The PDK used here is IHP SG13G2 with a modified .lib file: the timing, capacitance and power values were changed, while the .lef, .gds and wire RC files are unchanged. All results below are for the modified .lib, and differ from what the original PDK gives.

File: config.mk
export PLATFORM = ihp-sg13g2
export DESIGN_NAME = core_bus_bridge
export DESIGN_NICKNAME = d
export VERILOG_FILES = /design/src/rtl/core_bus_bridge.sv
export SDC_FILE = /design/constraint.sdc
export NUM_CORES = 1
export LEC_CHECK = 0
export ABC_AREA = 0
export BUFFER_PORTS_ARGS = -buffer_cell sg13g2_buf_2
export CAP_MARGIN = 20
export CORE_ASPECT_RATIO = 1.2
export CORE_UTILIZATION = 49
export DETAILED_ROUTE_END_ITERATION = 10
export LIB_FILES = /design/modified/sg13g2_stdcell_typ_1p20V_25C.lib
export PLACE_DENSITY = 0.91
export RECOVER_POWER = 50
export SETUP_SLACK_MARGIN = 0.2
export SLEW_MARGIN = 30
export SYNTH_ARGS = -nofsm -noshare
export SYNTH_HDL_FRONTEND = slang
export SYNTH_SLANG_ARGS = --single-unit
File: constraint.sdc
create_clock -name clk -period 1.8 [get_ports clk]
set_input_delay 0 -clock clk [delete_from_list [all_inputs] [get_ports clk]]
set_output_delay 0 -clock clk [all_outputs]
set_load 0.1 [all_outputs]
File: src/rtl/core_bus_bridge.sv
// Single-beat uncached bridge: arbitrates ibus/dbus requests onto one cbus port.
// Types shared with the fetch/memory stages and the AXI adapter live in core_bus_bridge_pkg.
package core_bus_bridge_pkg;
   typedef logic [2:0] msize_t;
   typedef logic [3:0] mlen_t;
   typedef logic [1:0] axi_burst_t;

   localparam msize_t     MSIZE1         = 3'd0;
   localparam msize_t     MSIZE2         = 3'd1;
   localparam msize_t     MSIZE4         = 3'd2;
   localparam msize_t     MSIZE8         = 3'd3;
   localparam mlen_t      MLEN1          = 4'd0;
   localparam axi_burst_t AXI_BURST_INCR = 2'b01;

   typedef struct packed {
      logic        valid;
      logic [31:0] addr;
   } ibus_req_t;

   typedef struct packed {
      logic        addr_ok;
      logic        data_ok;
      logic [31:0] data;
   } ibus_resp_t;

   typedef struct packed {
      logic        valid;
      logic [31:0] addr;
      msize_t      size;
      logic [7:0]  strobe;
      logic [63:0] data;
   } dbus_req_t;

   typedef struct packed {
      logic        addr_ok;
      logic        data_ok;
      logic [63:0] data;
   } dbus_resp_t;

   typedef struct packed {
      logic        valid;
      logic        is_write;
      msize_t      size;
      logic [31:0] addr;
      logic [7:0]  strobe;
      logic [63:0] data;
      mlen_t       len;
      axi_burst_t  burst;
   } cbus_req_t;

   typedef struct packed {
      logic        ready;
      logic        last;
      logic [63:0] data;
   } cbus_resp_t;
endpackage

module core_bus_bridge
   import core_bus_bridge_pkg::*;
#(
   parameter int unsigned DFIXED_PRIO = 0
) (
   input  logic       clk,
   input  logic       reset,
   input  ibus_req_t  ireq,
   output ibus_resp_t iresp,
   input  dbus_req_t  dreq,
   output dbus_resp_t dresp,
   output cbus_req_t  creq,
   input  cbus_resp_t cresp
);

   localparam logic [1:0] IDLE   = 2'd0;
   localparam logic [1:0] BUSY_I = 2'd1;
   localparam logic [1:0] BUSY_D = 2'd2;

   logic [1:0] state_q, state_d;
   logic       last_d_q, last_d_d;   // 1: most recent completed grant was D
   cbus_req_t  lat_q, lat_d;
   logic       grant_i, grant_d, done;

   always_comb begin
      grant_i = 1'b0;
      grant_d = 1'b0;
      if (state_q == IDLE) begin
         if (dreq.valid && ireq.valid) begin
            if (DFIXED_PRIO != 0 || !last_d_q) grant_d = 1'b1;
            else                               grant_i = 1'b1;
         end else if (dreq.valid) begin
            grant_d = 1'b1;
         end else if (ireq.valid) begin
            grant_i = 1'b1;
         end
      end
      done = (state_q != IDLE) && cresp.ready && cresp.last;
   end

   always_comb begin
      state_d  = state_q;
      last_d_d = last_d_q;
      lat_d    = lat_q;
      case (state_q)
         IDLE: begin
            if (grant_d) begin
               state_d        = BUSY_D;
               lat_d          = '0;
               lat_d.valid    = 1'b1;
               lat_d.is_write = |dreq.strobe;
               lat_d.size     = dreq.size;
               lat_d.addr     = dreq.addr;
               lat_d.strobe   = dreq.strobe;
               lat_d.data     = dreq.data;
               lat_d.len      = MLEN1;
               lat_d.burst    = AXI_BURST_INCR;
            end else if (grant_i) begin
               state_d        = BUSY_I;
               lat_d          = '0;
               lat_d.valid    = 1'b1;
               lat_d.size     = MSIZE4;
               lat_d.addr     = ireq.addr;
               lat_d.len      = MLEN1;
               lat_d.burst    = AXI_BURST_INCR;
            end
         end
         BUSY_I: begin
            if (done) begin
               state_d  = IDLE;
               last_d_d = 1'b0;
            end
         end
         BUSY_D: begin
            if (done) begin
               state_d  = IDLE;
               last_d_d = 1'b1;
            end
         end
         default: state_d = IDLE;
      endcase
   end

   // Responses are combinational so data_ok lines up with the completing cbus beat.
   always_comb begin
      iresp         = '0;
      dresp         = '0;
      creq          = (state_q != IDLE) ? lat_q : '0;
      iresp.addr_ok = grant_i;
      dresp.addr_ok = grant_d;
      if (state_q == BUSY_I && done) begin
         iresp.data_ok = 1'b1;
         iresp.data    = lat_q.addr[2] ? cresp.data[63:32] : cresp.data[31:0];
      end
      if (state_q == BUSY_D && done) begin
         dresp.data_ok = 1'b1;
         dresp.data    = cresp.data;
      end
   end

   always_ff @(posedge clk) begin
      if (reset) begin
         state_q  <= IDLE;
         last_d_q <= 1'b0;
         lat_q    <= '0;
      end else begin
         state_q  <= state_d;
         last_d_q <= last_d_d;
         lat_q    <= lat_d;
      end
   end

endmodule

File: ihp-sg13g2_excerpts/config.mk
# From ihp-sg13g2/config.mk (excerpt)
# A value set with ?= is a default, which the design's own settings replace.
export DONT_USE_CELLS += \
sg13g2_lgcp_1 \
sg13g2_sighold \
sg13g2_slgcp_1 \
sg13g2_dfrbp_2
export CORE_MARGIN ?= 17.5
export PLACE_DENSITY ?= 0.65
export MIN_ROUTING_LAYER    ?= Metal2
export MAX_ROUTING_LAYER    ?= Metal5
File: ihp-sg13g2_excerpts/tech.lef
# From ihp-sg13g2/lef/sg13g2_tech.lef (excerpt)
LAYER Metal1
  TYPE ROUTING ;
  DIRECTION HORIZONTAL ;
  PITCH 0.42 ;
  WIDTH 0.16 ;
END Metal1
LAYER Metal2
  TYPE ROUTING ;
  DIRECTION VERTICAL ;
  PITCH 0.48 ;
  WIDTH 0.20 ;
END Metal2
LAYER Metal3
  TYPE ROUTING ;
  DIRECTION HORIZONTAL ;
  PITCH 0.42 ;
  WIDTH 0.20 ;
END Metal3
LAYER Metal4
  TYPE ROUTING ;
  DIRECTION VERTICAL ;
  PITCH 0.48 ;
  WIDTH 0.20 ;
END Metal4
LAYER Metal5
  TYPE ROUTING ;
  DIRECTION HORIZONTAL ;
  PITCH 0.42 ;
  WIDTH 0.20 ;
END Metal5
# From ihp-sg13g2/lef/sg13g2_stdcell.lef (excerpt)
SITE CoreSite
  CLASS CORE ;
  SIZE 0.48 BY 3.78 ;
END CoreSite
File: ihp-sg13g2_excerpts/setRC.tcl
# From ihp-sg13g2/setRC.tcl (excerpt)
# kohm/um and pF/um, for estimates until the routed wires are extracted.
set_layer_rc -layer Metal2 -resistance 2.53519E-03 -capacitance 1.69121E-04
set_layer_rc -layer Metal3 -resistance 1.54329E-03 -capacitance 1.82832E-04
set_layer_rc -layer Metal4 -resistance 6.31424E-04 -capacitance 1.66454E-04
set_layer_rc -layer Metal5 -resistance 6.84051E-04 -capacitance 8.57431E-05
set_wire_rc -signal -resistance 2.07259E-03 -capacitance 1.73072E-04
set_wire_rc -clock -resistance 2.48603E-03 -capacitance 1.44812E-04
File: ihp-sg13g2_excerpts/modified/cells.lib
/* modified .lib: these are not the original PDK's values */
/* Excerpt of the modified library that the flow read. Cells: for some kinds of gate, the type with
   the most total area after synthesis of the first run. It also covers part of the worst setup path
   after layout of the first run. Delay tables are given for some arcs of that path, cut to the rows
   and columns near its slews and loads. Further tables are examples, with their first few index
   points only. Everything else is left out. */
/* /design/modified/sg13g2_stdcell_typ_1p20V_25C.lib (modified) */
library (sg13g2_stdcell_typ_1p20V_25C) {
  delay_model : table_lookup;
  capacitive_load_unit (1,pf);
  leakage_power_unit : "1pW";
  time_unit : "1ns";
  voltage_unit : "1V";
  nom_voltage : 1.2;
  power_lut_template (POWER_7x7ds1) {
    variable_1 : input_transition_time;
    variable_2 : total_output_net_capacitance;
  }
  lu_table_template (TIMING_DELAY_7x7ds1) {
    variable_1 : input_net_transition;
    variable_2 : total_output_net_capacitance;
  }
  power_lut_template (passive_POWER_7x1ds1) {
    variable_1 : input_transition_time;
  }
  cell (sg13g2_a21oi_1) {
    area : 9.072;
    pin (Y) {
      direction : "output";
      function : "!((A1*A2)+B1)";
      max_capacitance : 0.3;
      timing () {
        related_pin : "A2";
        timing_sense : negative_unate;
        timing_type : combinational;
        cell_fall (TIMING_DELAY_7x7ds1) {
          index_1 ("0.0186, 0.0966, 0.174");
          index_2 ("0.001, 0.0234");
          values ( \
            "0.0253613, 0.0801809", \
            "0.0420646, 0.101838", \
            "0.0530444, 0.120595" \
          );
        }
      }
    }
    pin (A1) {
      direction : "input";
      capacitance : 0.00220016;
      rise_capacitance : 0.00217972;
      fall_capacitance : 0.0022206;
    }
    pin (A2) {
      direction : "input";
      capacitance : 0.00222613;
      rise_capacitance : 0.00225995;
      fall_capacitance : 0.00219231;
    }
    pin (B1) {
      direction : "input";
      capacitance : 0.00210115;
      rise_capacitance : 0.00215262;
      fall_capacitance : 0.00204969;
    }
  }
  cell (sg13g2_a22oi_1) {
    area : 10.8486;
    cell_leakage_power : 94.4282;
    pin (Y) {
      direction : "output";
      function : "!((A1*A2)+(B1*B2))";
      max_capacitance : 0.3;
      internal_power () {
        related_pin : "B2";
        rise_power (POWER_7x7ds1) {
          index_1 ("0.0186, 0.0966, 0.174");
          index_2 ("0.001, 0.0234");
          values ( \
            "0.00391559, 0.00428533", \
            "0.00351489, 0.00394318", \
            "0.00359419, 0.00391381" \
          );
        }
      }
    }
    pin (A1) {
      direction : "input";
      capacitance : 0.00226564;
      rise_capacitance : 0.00224882;
      fall_capacitance : 0.00228245;
    }
    pin (A2) {
      direction : "input";
      capacitance : 0.00225985;
      rise_capacitance : 0.00229735;
      fall_capacitance : 0.00222236;
    }
    pin (B1) {
      direction : "input";
      capacitance : 0.00221765;
      rise_capacitance : 0.00231779;
      fall_capacitance : 0.00211751;
    }
    pin (B2) {
      direction : "input";
      capacitance : 0.00220123;
      rise_capacitance : 0.00224752;
      fall_capacitance : 0.00215496;
    }
  }
  cell (sg13g2_and2_1) {
    area : 9.072;
    cell_leakage_power : 205.039;
    pin (X) {
      direction : "output";
      function : "(A*B)";
      max_capacitance : 0.3;
      timing () {
        related_pin : "A";
        timing_sense : positive_unate;
        timing_type : combinational;
        cell_rise (TIMING_DELAY_7x7ds1) {
          index_1 ("0.0186, 0.0966, 0.174");
          index_2 ("0.001, 0.0234, 0.039");
          values ( \
            "0.0623196, 0.126977, 0.168058", \
            "0.092578, 0.15815, 0.19916", \
            "0.112434, 0.178783, 0.220005" \
          );
        }
      }
    }
    pin (A) {
      direction : "input";
      capacitance : 0.00200862;
      rise_capacitance : 0.00201005;
      fall_capacitance : 0.00200718;
    }
    pin (B) {
      direction : "input";
      capacitance : 0.00200353;
      rise_capacitance : 0.00204571;
      fall_capacitance : 0.00196136;
    }
  }
  cell (sg13g2_buf_1) {
    area : 7.2576;
    cell_leakage_power : 100.388;
    pin (X) {
      direction : "output";
      function : "A";
      max_capacitance : 0.3;
    }
    pin (A) {
      direction : "input";
      capacitance : 0.00162964;
      rise_capacitance : 0.00165077;
      fall_capacitance : 0.00160852;
    }
  }
  cell (sg13g2_dfrbpq_1) {
    area : 48.9888;
    cell_leakage_power : 587.093;
    pin (Q) {
      direction : "output";
      function : "IQ";
      max_capacitance : 0.3;
      timing () {
        related_pin : "CLK";
        timing_sense : non_unate;
        timing_type : rising_edge;
        cell_fall (TIMING_DELAY_7x7ds1) {
          index_1 ("0.0186, 0.0966");
          index_2 ("0.001, 0.0234, 0.039");
          values ( \
            "0.129599, 0.175659, 0.204734", \
            "0.161191, 0.207357, 0.236547" \
          );
        }
      }
    }
    pin (CLK) {
      direction : "input";
      capacitance : 0.00202187;
      rise_capacitance : 0.00216763;
      fall_capacitance : 0.00185181;
      internal_power () {
        rise_power (passive_POWER_7x1ds1) {
          index_1 ("0.0186, 0.0966");
          values ( \
            "0.0122619, 0.0118332" \
          );
        }
      }
    }
    pin (D) {
      direction : "input";
      capacitance : 0.00103632;
      rise_capacitance : 0.00102896;
      fall_capacitance : 0.0010437;
    }
    pin (RESET_B) {
      direction : "input";
      capacitance : 0.00371326;
      rise_capacitance : 0.00372051;
      fall_capacitance : 0.00370722;
    }
    ff (IQ,IQN) {
      clear : "RESET_B'";
      clocked_on : "CLK";
      next_state : "D";
    }
  }
  cell (sg13g2_dlygate4sd3_1) {
    area : 16.3296;
    pin (X) {
      direction : "output";
      function : "A";
      max_capacitance : 0.3;
      timing () {
        related_pin : "A";
        timing_sense : positive_unate;
        timing_type : combinational;
        cell_rise (TIMING_DELAY_7x7ds1) {
          index_1 ("0.0966, 0.174");
          index_2 ("0.001, 0.0234");
          values ( \
            "0.231401, 0.278167", \
            "0.249404, 0.29612" \
          );
        }
      }
    }
    pin (A) {
      direction : "input";
      capacitance : 0.00108126;
      rise_capacitance : 0.00106788;
      fall_capacitance : 0.00109465;
    }
  }
  cell (sg13g2_inv_1) {
    area : 5.4432;
    cell_leakage_power : 66.7834;
    pin (Y) {
      direction : "output";
      function : "!(A)";
      max_capacitance : 0.3;
    }
    pin (A) {
      direction : "input";
      capacitance : 0.00309685;
      rise_capacitance : 0.00315274;
      fall_capacitance : 0.00304097;
    }
  }
  cell (sg13g2_inv_8) {
    area : 18.144;
    pin (Y) {
      direction : "output";
      function : "!(A)";
      max_capacitance : 2.4;
      timing () {
        related_pin : "A";
        timing_sense : negative_unate;
        timing_type : combinational;
        cell_rise (TIMING_DELAY_7x7ds1) {
          index_1 ("0.174, 0.3294");
          index_2 ("0.001, 0.1872, 0.312");
          values ( \
            "0.0344071, 0.151023, 0.198457", \
            "0.0414815, 0.199666, 0.259445" \
          );
        }
      }
    }
    pin (A) {
      direction : "input";
      capacitance : 0.0242468;
      rise_capacitance : 0.0246803;
      fall_capacitance : 0.0238132;
    }
  }
  cell (sg13g2_nand2_1) {
    area : 7.2576;
    cell_leakage_power : 89.3702;
    pin (Y) {
      direction : "output";
      function : "!(A*B)";
      max_capacitance : 0.3;
    }
    pin (A) {
      direction : "input";
      capacitance : 0.00305909;
      rise_capacitance : 0.0031033;
      fall_capacitance : 0.00301487;
    }
    pin (B) {
      direction : "input";
      capacitance : 0.00315681;
      rise_capacitance : 0.00328179;
      fall_capacitance : 0.00303181;
    }
  }
  cell (sg13g2_nand3_1) {
    area : 9.072;
    pin (Y) {
      direction : "output";
      function : "!(A*B*C)";
      max_capacitance : 0.3;
      timing () {
        related_pin : "B";
        timing_sense : negative_unate;
        timing_type : combinational;
        cell_fall (TIMING_DELAY_7x7ds1) {
          index_1 ("0.0186, 0.0966, 0.174, 0.3294");
          index_2 ("0.0234, 0.039, 0.0648");
          values ( \
            "0.128277, 0.191518, 0.296078", \
            "0.151684, 0.215244, 0.319927", \
            "0.173135, 0.237805, 0.342857", \
            "0.209798, 0.279489, 0.387521" \
          );
        }
      }
    }
    pin (A) {
      direction : "input";
      capacitance : 0.00305256;
      rise_capacitance : 0.00309068;
      fall_capacitance : 0.00301443;
    }
    pin (B) {
      direction : "input";
      capacitance : 0.00319006;
      rise_capacitance : 0.0033018;
      fall_capacitance : 0.00307831;
    }
    pin (C) {
      direction : "input";
      capacitance : 0.00315792;
      rise_capacitance : 0.00328627;
      fall_capacitance : 0.00302958;
    }
  }
  cell (sg13g2_nor2_1) {
    area : 7.2576;
    pin (Y) {
      direction : "output";
      function : "!(A+B)";
      max_capacitance : 0.3;
      timing () {
        related_pin : "A";
        timing_sense : negative_unate;
        timing_type : combinational;
        cell_rise (TIMING_DELAY_7x7ds1) {
          index_1 ("0.0186, 0.0966");
          index_2 ("0.001, 0.0234");
          values ( \
            "0.0398505, 0.164271", \
            "0.0623301, 0.193838" \
          );
        }
      }
    }
    pin (A) {
      direction : "input";
      capacitance : 0.00270621;
      rise_capacitance : 0.00268084;
      fall_capacitance : 0.00273157;
    }
    pin (B) {
      direction : "input";
      capacitance : 0.00259796;
      rise_capacitance : 0.00266357;
      fall_capacitance : 0.00253235;
    }
  }
  cell (sg13g2_nor2b_1) {
    area : 9.072;
    cell_leakage_power : 194.084;
    pin (Y) {
      direction : "output";
      function : "!(A+!B_N)";
      max_capacitance : 0.3;
      internal_power () {
        related_pin : "B_N";
        rise_power (POWER_7x7ds1) {
          index_1 ("0.0186, 0.0966, 0.174");
          index_2 ("0.001, 0.0234, 0.039");
          values ( \
            "0.00480242, 0.00498652, 0.00497338", \
            "0.00469276, 0.00492841, 0.00503152", \
            "0.00465606, 0.00487249, 0.00488001" \
          );
        }
      }
    }
    pin (A) {
      direction : "input";
      capacitance : 0.0026019;
      rise_capacitance : 0.00266767;
      fall_capacitance : 0.00253613;
    }
    pin (B_N) {
      direction : "input";
      capacitance : 0.00201668;
      rise_capacitance : 0.00204356;
      fall_capacitance : 0.00198981;
    }
  }
  cell (sg13g2_o21ai_1) {
    area : 9.072;
    cell_leakage_power : 108.91;
    pin (Y) {
      direction : "output";
      function : "!((A1+A2)*B1)";
      max_capacitance : 0.3;
      timing () {
        related_pin : "A1";
        timing_sense : negative_unate;
        timing_type : combinational;
        cell_rise (TIMING_DELAY_7x7ds1) {
          index_1 ("0.0186, 0.0966");
          index_2 ("0.001, 0.0234, 0.039");
          values ( \
            "0.0621626, 0.207973, 0.307815", \
            "0.0886739, 0.23811, 0.338215" \
          );
        }
      }
    }
    pin (A1) {
      direction : "input";
      capacitance : 0.00279839;
      rise_capacitance : 0.00287527;
      fall_capacitance : 0.0027215;
    }
    pin (A2) {
      direction : "input";
      capacitance : 0.0027727;
      rise_capacitance : 0.00292786;
      fall_capacitance : 0.00261754;
    }
    pin (B1) {
      direction : "input";
      capacitance : 0.00266399;
      rise_capacitance : 0.00273868;
      fall_capacitance : 0.0025893;
    }
  }
  cell (sg13g2_or2_1) {
    area : 9.072;
    cell_leakage_power : 165.449;
    pin (X) {
      direction : "output";
      function : "(A+B)";
      max_capacitance : 0.3;
      timing () {
        related_pin : "A";
        timing_sense : positive_unate;
        timing_type : combinational;
        cell_rise (TIMING_DELAY_7x7ds1) {
          index_1 ("0.0186, 0.0966");
          index_2 ("0.001, 0.0234");
          values ( \
            "0.038893, 0.0844153", \
            "0.064536, 0.110419" \
          );
        }
      }
    }
    pin (A) {
      direction : "input";
      capacitance : 0.00187625;
      rise_capacitance : 0.00186907;
      fall_capacitance : 0.00188342;
    }
    pin (B) {
      direction : "input";
      capacitance : 0.00174581;
      rise_capacitance : 0.00178521;
      fall_capacitance : 0.00170641;
    }
  }
  cell (sg13g2_tiehi) {
    area : 7.2576;
    cell_leakage_power : 65.034;
    pin (L_HI) {
      direction : "output";
      function : "1";
    }
  }
}
(results with the modified .lib)
Yosys cells after proc, flatten, opt, wreduce, memory -nomap -nowiden
Index checks and enable logic that the tools add are counted.

cells by class
  equal/unequal tests = 6
  muxes and demuxes = 22
  reductions and logical operators = 14

operators by type and width
  cell                number
  $mux 115            3
  $mux 65             1
  $mux 33             1
  $mux 32             1
  $mux 1              11
  $reduce_or 8->1     1
  $mux 2              3
  $reduce_bool 2->1   3
  $logic_and 1x1->1   5
  $ne 2x2->1 const B  2
  $pmux 2 s2          1
  $reduce_and 2->1    2
  $ne 3x3->1 const B  1
  $reduce_and 3->1    1
  $eq 2x1->1 const B  1
  $eq 2x2->1 const B  1
  $logic_not 2->1     1
  $ne 2x1->1 const B  1
  $pmux 1 s2          1
  $reduce_or 2->1     1

storage, ports and cells
  flip-flop bits (word level) = 118
  input bits = 209
  output and inout port bits = 215
  word-level logic and storage cells = 52

Depth between registers and ports, before layout
Gate-level depths: netlist of the first run.

  depth in word-level cells = 7
  depth in mapped cells = 9
  depth with buffers taken out = 5

Worst setup path before layout of the first run
OpenSTA, ideal clock, no wires.

  kind = reg-to-output
  from = register state_q[0]
  to = output creq[114] in the netlist's numbering
  data arrival time = 1.223 ns
  required time = 1.800 ns
  setup slack = 0.577 ns
  cell stages (with the launch flop) = 7
  buffers on the path = 4
  cell sequence = dfrbpq_1 > buf_4 > nor2_2 > buf_2 > buf_1 > nor2_1 > buf_1

RTL lines
  what                    RTL line  text
  from (decl)             77        logic [1:0] state_q, state_d;
  from (signal assigned)  164       state_q <= state_d;
  to (decl)               69        output cbus_req_t creq,

Final worst setup path of the first run
  from = register state_q[0]
  to = register lat_q[82] in the netlist's numbering

between the ends
  longest elaborated chain between the ends = 4
  elaborated cells between the ends (all ways) = 6
  those cells by class = 3 x mux; 3 x reduce/logical

RTL lines
  what                                RTL line  text
  $logic_not 2->1 *                   85, 102
  $mux 1                              85        if (state_q == IDLE) begin
  $reduce_bool 2->1 (no source line)  n/a
  $reduce_and 2->1 (no source line)   n/a
  to (signal assigned)                166       lat_q <= lat_d;
  to (decl)                           79        cbus_req_t lat_q, lat_d;

Every way passes the cells marked *; elsewhere a longest branch is shown, timed or not.
A chain may end at the register's enable or synchronous reset.

The excerpt's cells in the synthesized netlist of the first run
instances and area
  cell              number  area of all instances (um^2)
  dfrbpq_1          112     5,486.7
  nor2b_1           117     1,061.4
  nor2_1            133     965.3
  a22oi_1           85      922.1
  a21oi_1           68      616.9
  and2_1            64      580.6
  buf_1             50      362.9
  nand2_1           36      261.3
  inv_1             27      147.0
  inv_8             1       18.1
  nand3_1           1       9.1
  o21ai_1           1       9.1
  or2_1             1       9.1
  tiehi             1       7.3
  other types (12)  66      921.7
  total             763     11,378.5

Slew, load and delay along the final worst setup path of the first run
With extracted wires. A load is pins plus wire; the timer also models wire resistance, so a delay can differ from the table's value at that load.

start of the path
  kind = reg-to-reg
  clock arrival at the launching flip-flop = 0.1401 ns

arcs
  cell           pins      edges         wire delay to the input (ns)  input transition (ns)  load (pF)  cell delay (ns)  output arrival (ns)
  dfrbpq_1       CLK to Q  rise to fall  0.0000                        0.0152                 0.0298     0.1862           0.3263
  nor2_1         A to Y    fall to rise  0.0001                        0.0814                 0.0120     0.1217           0.4481
  nand3_1        B to Y    rise to fall  0.0002                        0.1110                 0.0480     0.2557           0.7040
  inv_8          A to Y    fall to rise  0.0004                        0.2760                 0.0146     0.0495           0.7539
  buf_1          A to X    rise to rise  0.0002                        0.0467                 0.0310     0.0889           0.8430
  buf_1          A to X    rise to rise  0.0004                        0.0791                 0.0269     0.0908           0.9342
  a21oi_1        A2 to Y   rise to fall  0.0001                        0.0695                 0.0059     0.0489           0.9833
  a221oi_1       B2 to Y   fall to rise  0.0001                        0.0331                 0.0123     0.1238           1.1072
  dlygate4sd3_1  A to X    rise to rise  0.0002                        0.1236                 0.0049     0.2459           1.3533

at the end point
  data arrival time = 1.3533 ns
  required time = 1.8421 ns
  setup slack = 0.4887 ns

(results with the modified .lib)
==> out/metrics.cfg, run 1 <==
[run_status]
outcome=complete, but fails checks
failed_checks=max-fanout violations

[drt]
vias=8856
firstDrtPassIters=5
ant_nets=0
first_iter_violations=938
wl_per_cell_um=31.97
wl_mm=47.13
vias_per_cell=6.008
post-route-drc-count=0

[setup_path]
crit_type=flop to flop
reg2reg_slack_ns=0.49
critPathRequiredTime_ns=1.84
startpoint_type=flop
end_kind=flop
slowest_stage=nand3_1
cpPeakStageDelay_ns=0.26
crit_chain=nor2_1, nand3_1, inv_8, buf_1, buf_1, a21oi_1, a221oi_1, dlygate4sd3_1
crit_path_frequent_cell=buf_1
crit_fanout=7
ff2ff_path_depth=8
worstPathArrival_ns=1.35

[synthesis]
ys_types=26
yosys_most_used_dff=dfrbpq_1
yosysMostFrequentCell=nor2_1
synth_seq_cells=112
synth_common_cells=133 x nor2_1, 117 x nor2b_1, 112 x dfrbpq_1
synth_top_area_frac=0.4822
synthesis.area_mm2=0.01138
yosys_warnings=1
syn_inst=763
ys_top_cells_by_area=dfrbpq_1 48%, nor2b_1 9.3%, nor2_1 8.5%
yosysTopAreaCell=dfrbpq_1
syn_avg_cell_area_um2=14.92
ys_seq_area_frac=0.4822

[power]
ir_drop_v=0.01109
switchingPower_mw=1.769
power.total_mw=8.484
p_leak_nw=434.9
pwr-share-clk=0.289
intPower_mw=6.714
pwr_density_cell_mw_per_mm2=454.2
comb_power_share=0.230
p_sw_frac=0.2085
p_seq_frac=0.482

[timing]
post-route-min-period_ns=1.311
skew_ns=0.003134
post-route-period-util=0.7285
rsz0062_at_grt=false
tns_ns=0
hold_viol_final=0
worst_pin_slew_ns=0.2767
holdWs_ns=0.007423
drv_fanout=1
finalSetupViolations=0
clock.fmax_mhz=762.6
relSlewSlack=0.8896
drv_slew=0

[floorplan]
fp.dieW_um=174.1
ios=424
num_rows=43
taps=0
initial_core_util=0.5048
die_h_um=202.0
core_area_mm2=0.02255
die_area_mm2=0.03517

[global_routing]
gr-usage-all-layers=0.1739
grt_pass1_vias=8267
antenna_found_initial=0
overflow=0
grt_start_max_net_pins=17
grt_pass1_wl_mm=67.59

[min_path]
whs_path_depth=3
worstHoldPathType=input port to flop

[placed_design]
place_inst=1319
portBuffers=418
gp_congestion=0.6942
dp_hpwl_mm=30.87

[final_layout]
antenna_cells=0
multi_input_area_mm2=0.004873
fin_cells=1474
fin_nets=1685
final-seq-area_mm2=0.005487
syn_to_final_growth_pct=64.12
layout-drive-gt1-share=0.1995
fillCellCount=845

[clock_tree]
clockBufferDepth=2
clkTransAtPathRegs_ns=0.02
numCtsBuffers=17
post-cts-setup-buffer-count=0
htreeDepth=4
cts_tree=done
clk_latency_ns=0.14
clkSinkCount=112
cts_root_buffer=buf_8

[run]
cap_violations=0

==> logic make-up (layout without fill, tap and decap cells) <==
family | after synthesis | after routing | share of synthesized area
other | 2 | 117 | 0.001276
buffers and inverters | 111 | 707 | 0.08818
and+or+nand+nor | 361 | 361 | 0.2629
AOI/OAI and AO/OA | 177 | 177 | 0.1654
DFF | 112 | 112 | 0.4822
==> final cells by class <==
type / instances / area share
tie: 117 / 0.04546
sequential: 112 / 0.2937
inverter: 28 / 0.008839
clock buffer: 17 / 0.04012
timing repair buffer: 662 / 0.3509
multi-input combinational: 538 / 0.2609
==> final timing paths <==
check | startpoint | to
min | dreq[68] | lat_q[74]$_SDFFE_PP0P_
max reg2reg | state_q[0]$_SDFFE_PP0P_ | lat_q[82]$_SDFFE_PP0P_
min reg2reg | lat_q[12]$_SDFFE_PP0P_ | lat_q[12]$_SDFFE_PP0P_
max | state_q[0]$_SDFFE_PP0P_ | lat_q[82]$_SDFFE_PP0P_
==> through the flow <==
step | setup slack [ns] | cell area [um2] | utilization
3_5_place_dp | 0.7335 | 15940 | 0.7069
6_report | 0.4887 | 18680 | 0.8284
2_1_floorplan | 0.5773 | 12220 | -
5_1_grt | 0.4264 | 18680 | 0.8284
4_1_cts | 0.6398 | 18940 | 0.8401
3_3_place_gp | 0.7747 | 15940 | 0.7069
==> flip-flops by register name, indices dropped and copies added, names as in the netlist <==
register / count
state_q: 2
lat_q: 109
last_d_q: 1
==> critical path: cells and delay by family (launching register included) <==
family / cells / cell delay (ns)
flops: 1 / 0.19
compound gates: 2 / 0.17
buf+inv: 4 / 0.48
simple gates: 2 / 0.38
==> power by group through the flow <==
stage          sequential, mW  combinational [mW]  clock [mW]
6_report                 4.09                1.95        2.45
5_1_grt                  4.09                2.03        2.52
4_1_cts                  4.07                1.87        2.43
3_5_place_dp             4.09                1.56           0
3_3_place_gp             4.08                1.53           0
2_1_floorplan            4.06                1.14           0
==> layer usage <==
metal | vias up | wire length (um) | track usage
Metal1 | 3945 | - | -
Metal2 | 4172 | 23410 | 0.4749
Metal3 | 733 | 17890 | 0.2201
Metal4 | 6 | 5809 | 0.03478
Metal5 | - | 25 | 0
==> placed cells by master, fill, tap and decap left out, drive strengths merged <==
master         n
and3           1
nor4           3
buf          541
a21oi         68
nand2b         1
dlygate4sd3  138
nor2         134
nand3b         1
or2            1
a221oi        23
nor3           1
dfrbpq       112
nand4          1
a22oi         85
nand3          1
tielo          5
inv           28
nand2         36
o21ai          1
and2          64
tiehi        112
nor2b        117
==> timing repair <==
item | CTS | global route
hold buffers | 138 | 0
resized for setup | 0 | 0
hold endpoints to repair | 106 | 0
Power figures use the tool's default switching activity.
==> inputs of run 2 (changes only) <==
--- a/config.mk
+++ b/config.mk
@@ -9,10 +9,10 @@
 export BUFFER_PORTS_ARGS = -buffer_cell sg13g2_buf_2
 export CAP_MARGIN = 20
 export CORE_ASPECT_RATIO = 1.2
-export CORE_UTILIZATION = 49
+export CORE_UTILIZATION = 41
 export DETAILED_ROUTE_END_ITERATION = 10
 export LIB_FILES = /design/modified/sg13g2_stdcell_typ_1p20V_25C.lib
-export PLACE_DENSITY = 0.91
+export PLACE_DENSITY = 0.81
 export RECOVER_POWER = 50
 export SETUP_SLACK_MARGIN = 0.2
 export SLEW_MARGIN = 30
==> constraint.sdc (replaced) <==
create_clock -name clk -period 1.1 [get_ports clk]
set_input_delay 0 -clock clk [delete_from_list [all_inputs] [get_ports clk]]
set_output_delay 0 -clock clk [all_outputs]
set_load 0.1 [all_outputs]
(results with the modified .lib)
==> run 2 against run 1 <==
  * The run still ends with max-fanout violations unresolved
  * Core utilization shrank 9.4 points
  * Worst setup slack lost 0.32 ns
  * Critical endpoint is now lat_q[107]$_SDFFE_PP0P_
  * Final area grew 6.0%
  * Die area grew 16%
  * Register-to-register slack lost 0.32 ns
==> out/metrics.cfg, run 2 (same netlist as run 1, synthesis figures left out) <==
[run_status]
outcome=complete, but fails checks
failed_checks=max-fanout violations

[clock_tree]
clkSinkCount=112  ; unchanged
numCtsBuffers=17  ; unchanged
clkTransAtPathRegs_ns=0.01  ; about the same
cts_tree=done
clockBufferDepth=2  ; unchanged
cts_root_buffer=buf_8
clk_latency_ns=0.14  ; about the same
htreeDepth=4  ; unchanged

[timing]
drv_fanout=1  ; unchanged
finalSetupViolations=0  ; unchanged
clock.fmax_mhz=1078  ; +41%
skew_ns=0.002926  ; -0.0002085 ns
rsz0062_at_grt=false
drv_slew=0  ; unchanged
hold_viol_final=0  ; unchanged
post-route-min-period_ns=0.9274  ; -0.3839 ns
worst_pin_slew_ns=0.2755  ; -0.001214 ns
post-route-period-util=0.8431  ; +0.1146
tns_ns=0  ; unchanged
relSlewSlack=0.8901  ; about the same

[final_layout]
final-seq-area_mm2=0.005490  ; about the same
final_common_cell=buf_2
fin_area_mm2=0.01980  ; +6.0%
multi_input_area_mm2=0.005235  ; +7.4%
antenna_cells=0  ; unchanged
top_register=lat_q
largest_reg_flops=109  ; unchanged
layout-drive-gt1-share=0.3479  ; +0.1484
fillCellCount=1151  ; +36%
layout_common_cells=322 x buf_2, 148 x buf_1, 140 x dlygate4sd3_1
fin_nets=1703  ; +1.1%
fin_cells=1492  ; +1.2%
reg.largest.list=lat_q x109, state_q x2, last_d_q x1
syn_to_final_growth_pct=73.94

[global_routing]
grt_pass1_vias=8030  ; -2.9%
grt_start_max_net_pins=17  ; unchanged
gr-usage-all-layers=0.1353  ; -0.03852
antenna_found_initial=0  ; unchanged
overflow=0  ; unchanged
grt_pass1_wl_mm=62.22  ; -7.9%

[placed_design]
place_inst=1326  ; +0.53%
dp_hpwl_mm=30.68  ; -0.60%
gp_congestion=0.5591  ; -19%
portBuffers=418  ; unchanged
place_area_mm2=0.01637  ; +2.7%

[drt]
ant_nets=0  ; unchanged
topRoutingLayerUsed=Metal5
wl_per_cell_um=30.06  ; -6.0%
vias_per_cell=5.655  ; -5.9%
firstDrtPassIters=5  ; unchanged
wl_metal2_mm=23.22  ; -0.82%
first_iter_violations=594  ; -37%
wl_mm=44.85  ; -4.8%
dr_wl_metal4_mm=4.281  ; -26%
vias=8438  ; -4.7%
wl_metal3_mm=17.33  ; -3.1%
post-route-drc-count=0  ; unchanged

[floorplan]
initial_core_util=0.4224  ; -0.08242
fp.dieW_um=187.1  ; +7.4%
ios=424  ; unchanged
die_area_mm2=0.04070  ; +16%
taps=0  ; unchanged
die_h_um=217.5  ; +7.7%
core_area_mm2=0.02695  ; +20%
num_rows=47  ; +9.3%

[setup_path]
crit_type=flop to flop
end_kind=flop
crit_fanout=8  ; +1
critPathRequiredTime_ns=1.13  ; -0.71 ns
startpoint_type=flop
worstPathArrival_ns=0.96  ; -0.39 ns

[min_path]
worstHoldPathType=input port to flop

[power]
pwr_density_cell_mw_per_mm2=705.6  ; +55%
ir_drop_v=0.007007  ; -37%
p_leak_nw=688.0  ; +58%
power.total_mw=13.97  ; +65%

[run]
cap_violations=0  ; unchanged

-- run 2: area by class of cell --
type                       instances  share of cell area
timing repair buffer             680              0.3691
sequential                       112              0.2773
multi-input combinational        538              0.2644
tie                              117             0.04289
clock buffer                      17             0.03785
inverter                          28            0.008432
-- run 2: stage by stage --
stage / util / hold slack (ns) / setup WS (ns)
final: 0.7346 / 0.01332 / 0.1726
after global routing: 0.7346 / 0.004726 / 0.06228
after CTS: 0.7313 / 0.002516 / 0.2006
after detailed placement: 0.6073 / 0.1048 / 0.1387
after global placement: 0.6073 / 0.1030 / 0.1872
after floorplan: - / 0.06537 / 0.1128
-- run 2: per-layer routing --
layer,track usage,vias to the layer above
Metal1,-,3979
Metal2,0.3664,3941
Metal3,0.1803,514
Metal4,0.01210,4
Metal5,0,-
-- run 2: what timing repair did --
item,CTS,global route
setup endpoints to repair,97,130
hold buffers,140,0
pin swaps,3,0
setup buffers,9,0
endpoints found under the hold margin,108,0
resized for setup,52,50
-- run 2: final timing paths --
| path | depth (start not counted) | start | slack (ns) | end |
|---|---|---|---|---|
| worst max-delay path | 9 | state_q[0]$_SDFFE_PP0P_ | 0.17 | lat_q[107]$_SDFFE_PP0P_ |
| worst min register to register | 2 | lat_q[10]$_SDFFE_PP0P_ | 0.23 | lat_q[10]$_SDFFE_PP0P_ |
| worst min-delay path | 2 | reset | 0.01 | lat_q[8]$_SDFFE_PP0P_ |
| worst max register to register | 9 | state_q[0]$_SDFFE_PP0P_ | 0.17 | lat_q[107]$_SDFFE_PP0P_ |
-- run 2: worst max-delay path, cell delays in order (launching register included) --
cell	delay (ns)
dfrbpq_1	0.18
nor2_1	0.06
buf_1	0.07
o21ai_1	0.05
buf_1	0.11
buf_2	0.08
buf_2	0.07
buf_1	0.08
a21oi_1	0.03
a221oi_1	0.10
-- run 2: power by group --
group	switching (mW)	internal (mW)	total, mW
combinational	1.81	1.51	3.32
clock	0.944	3.03	3.97
sequential	0.0959	6.58	6.68
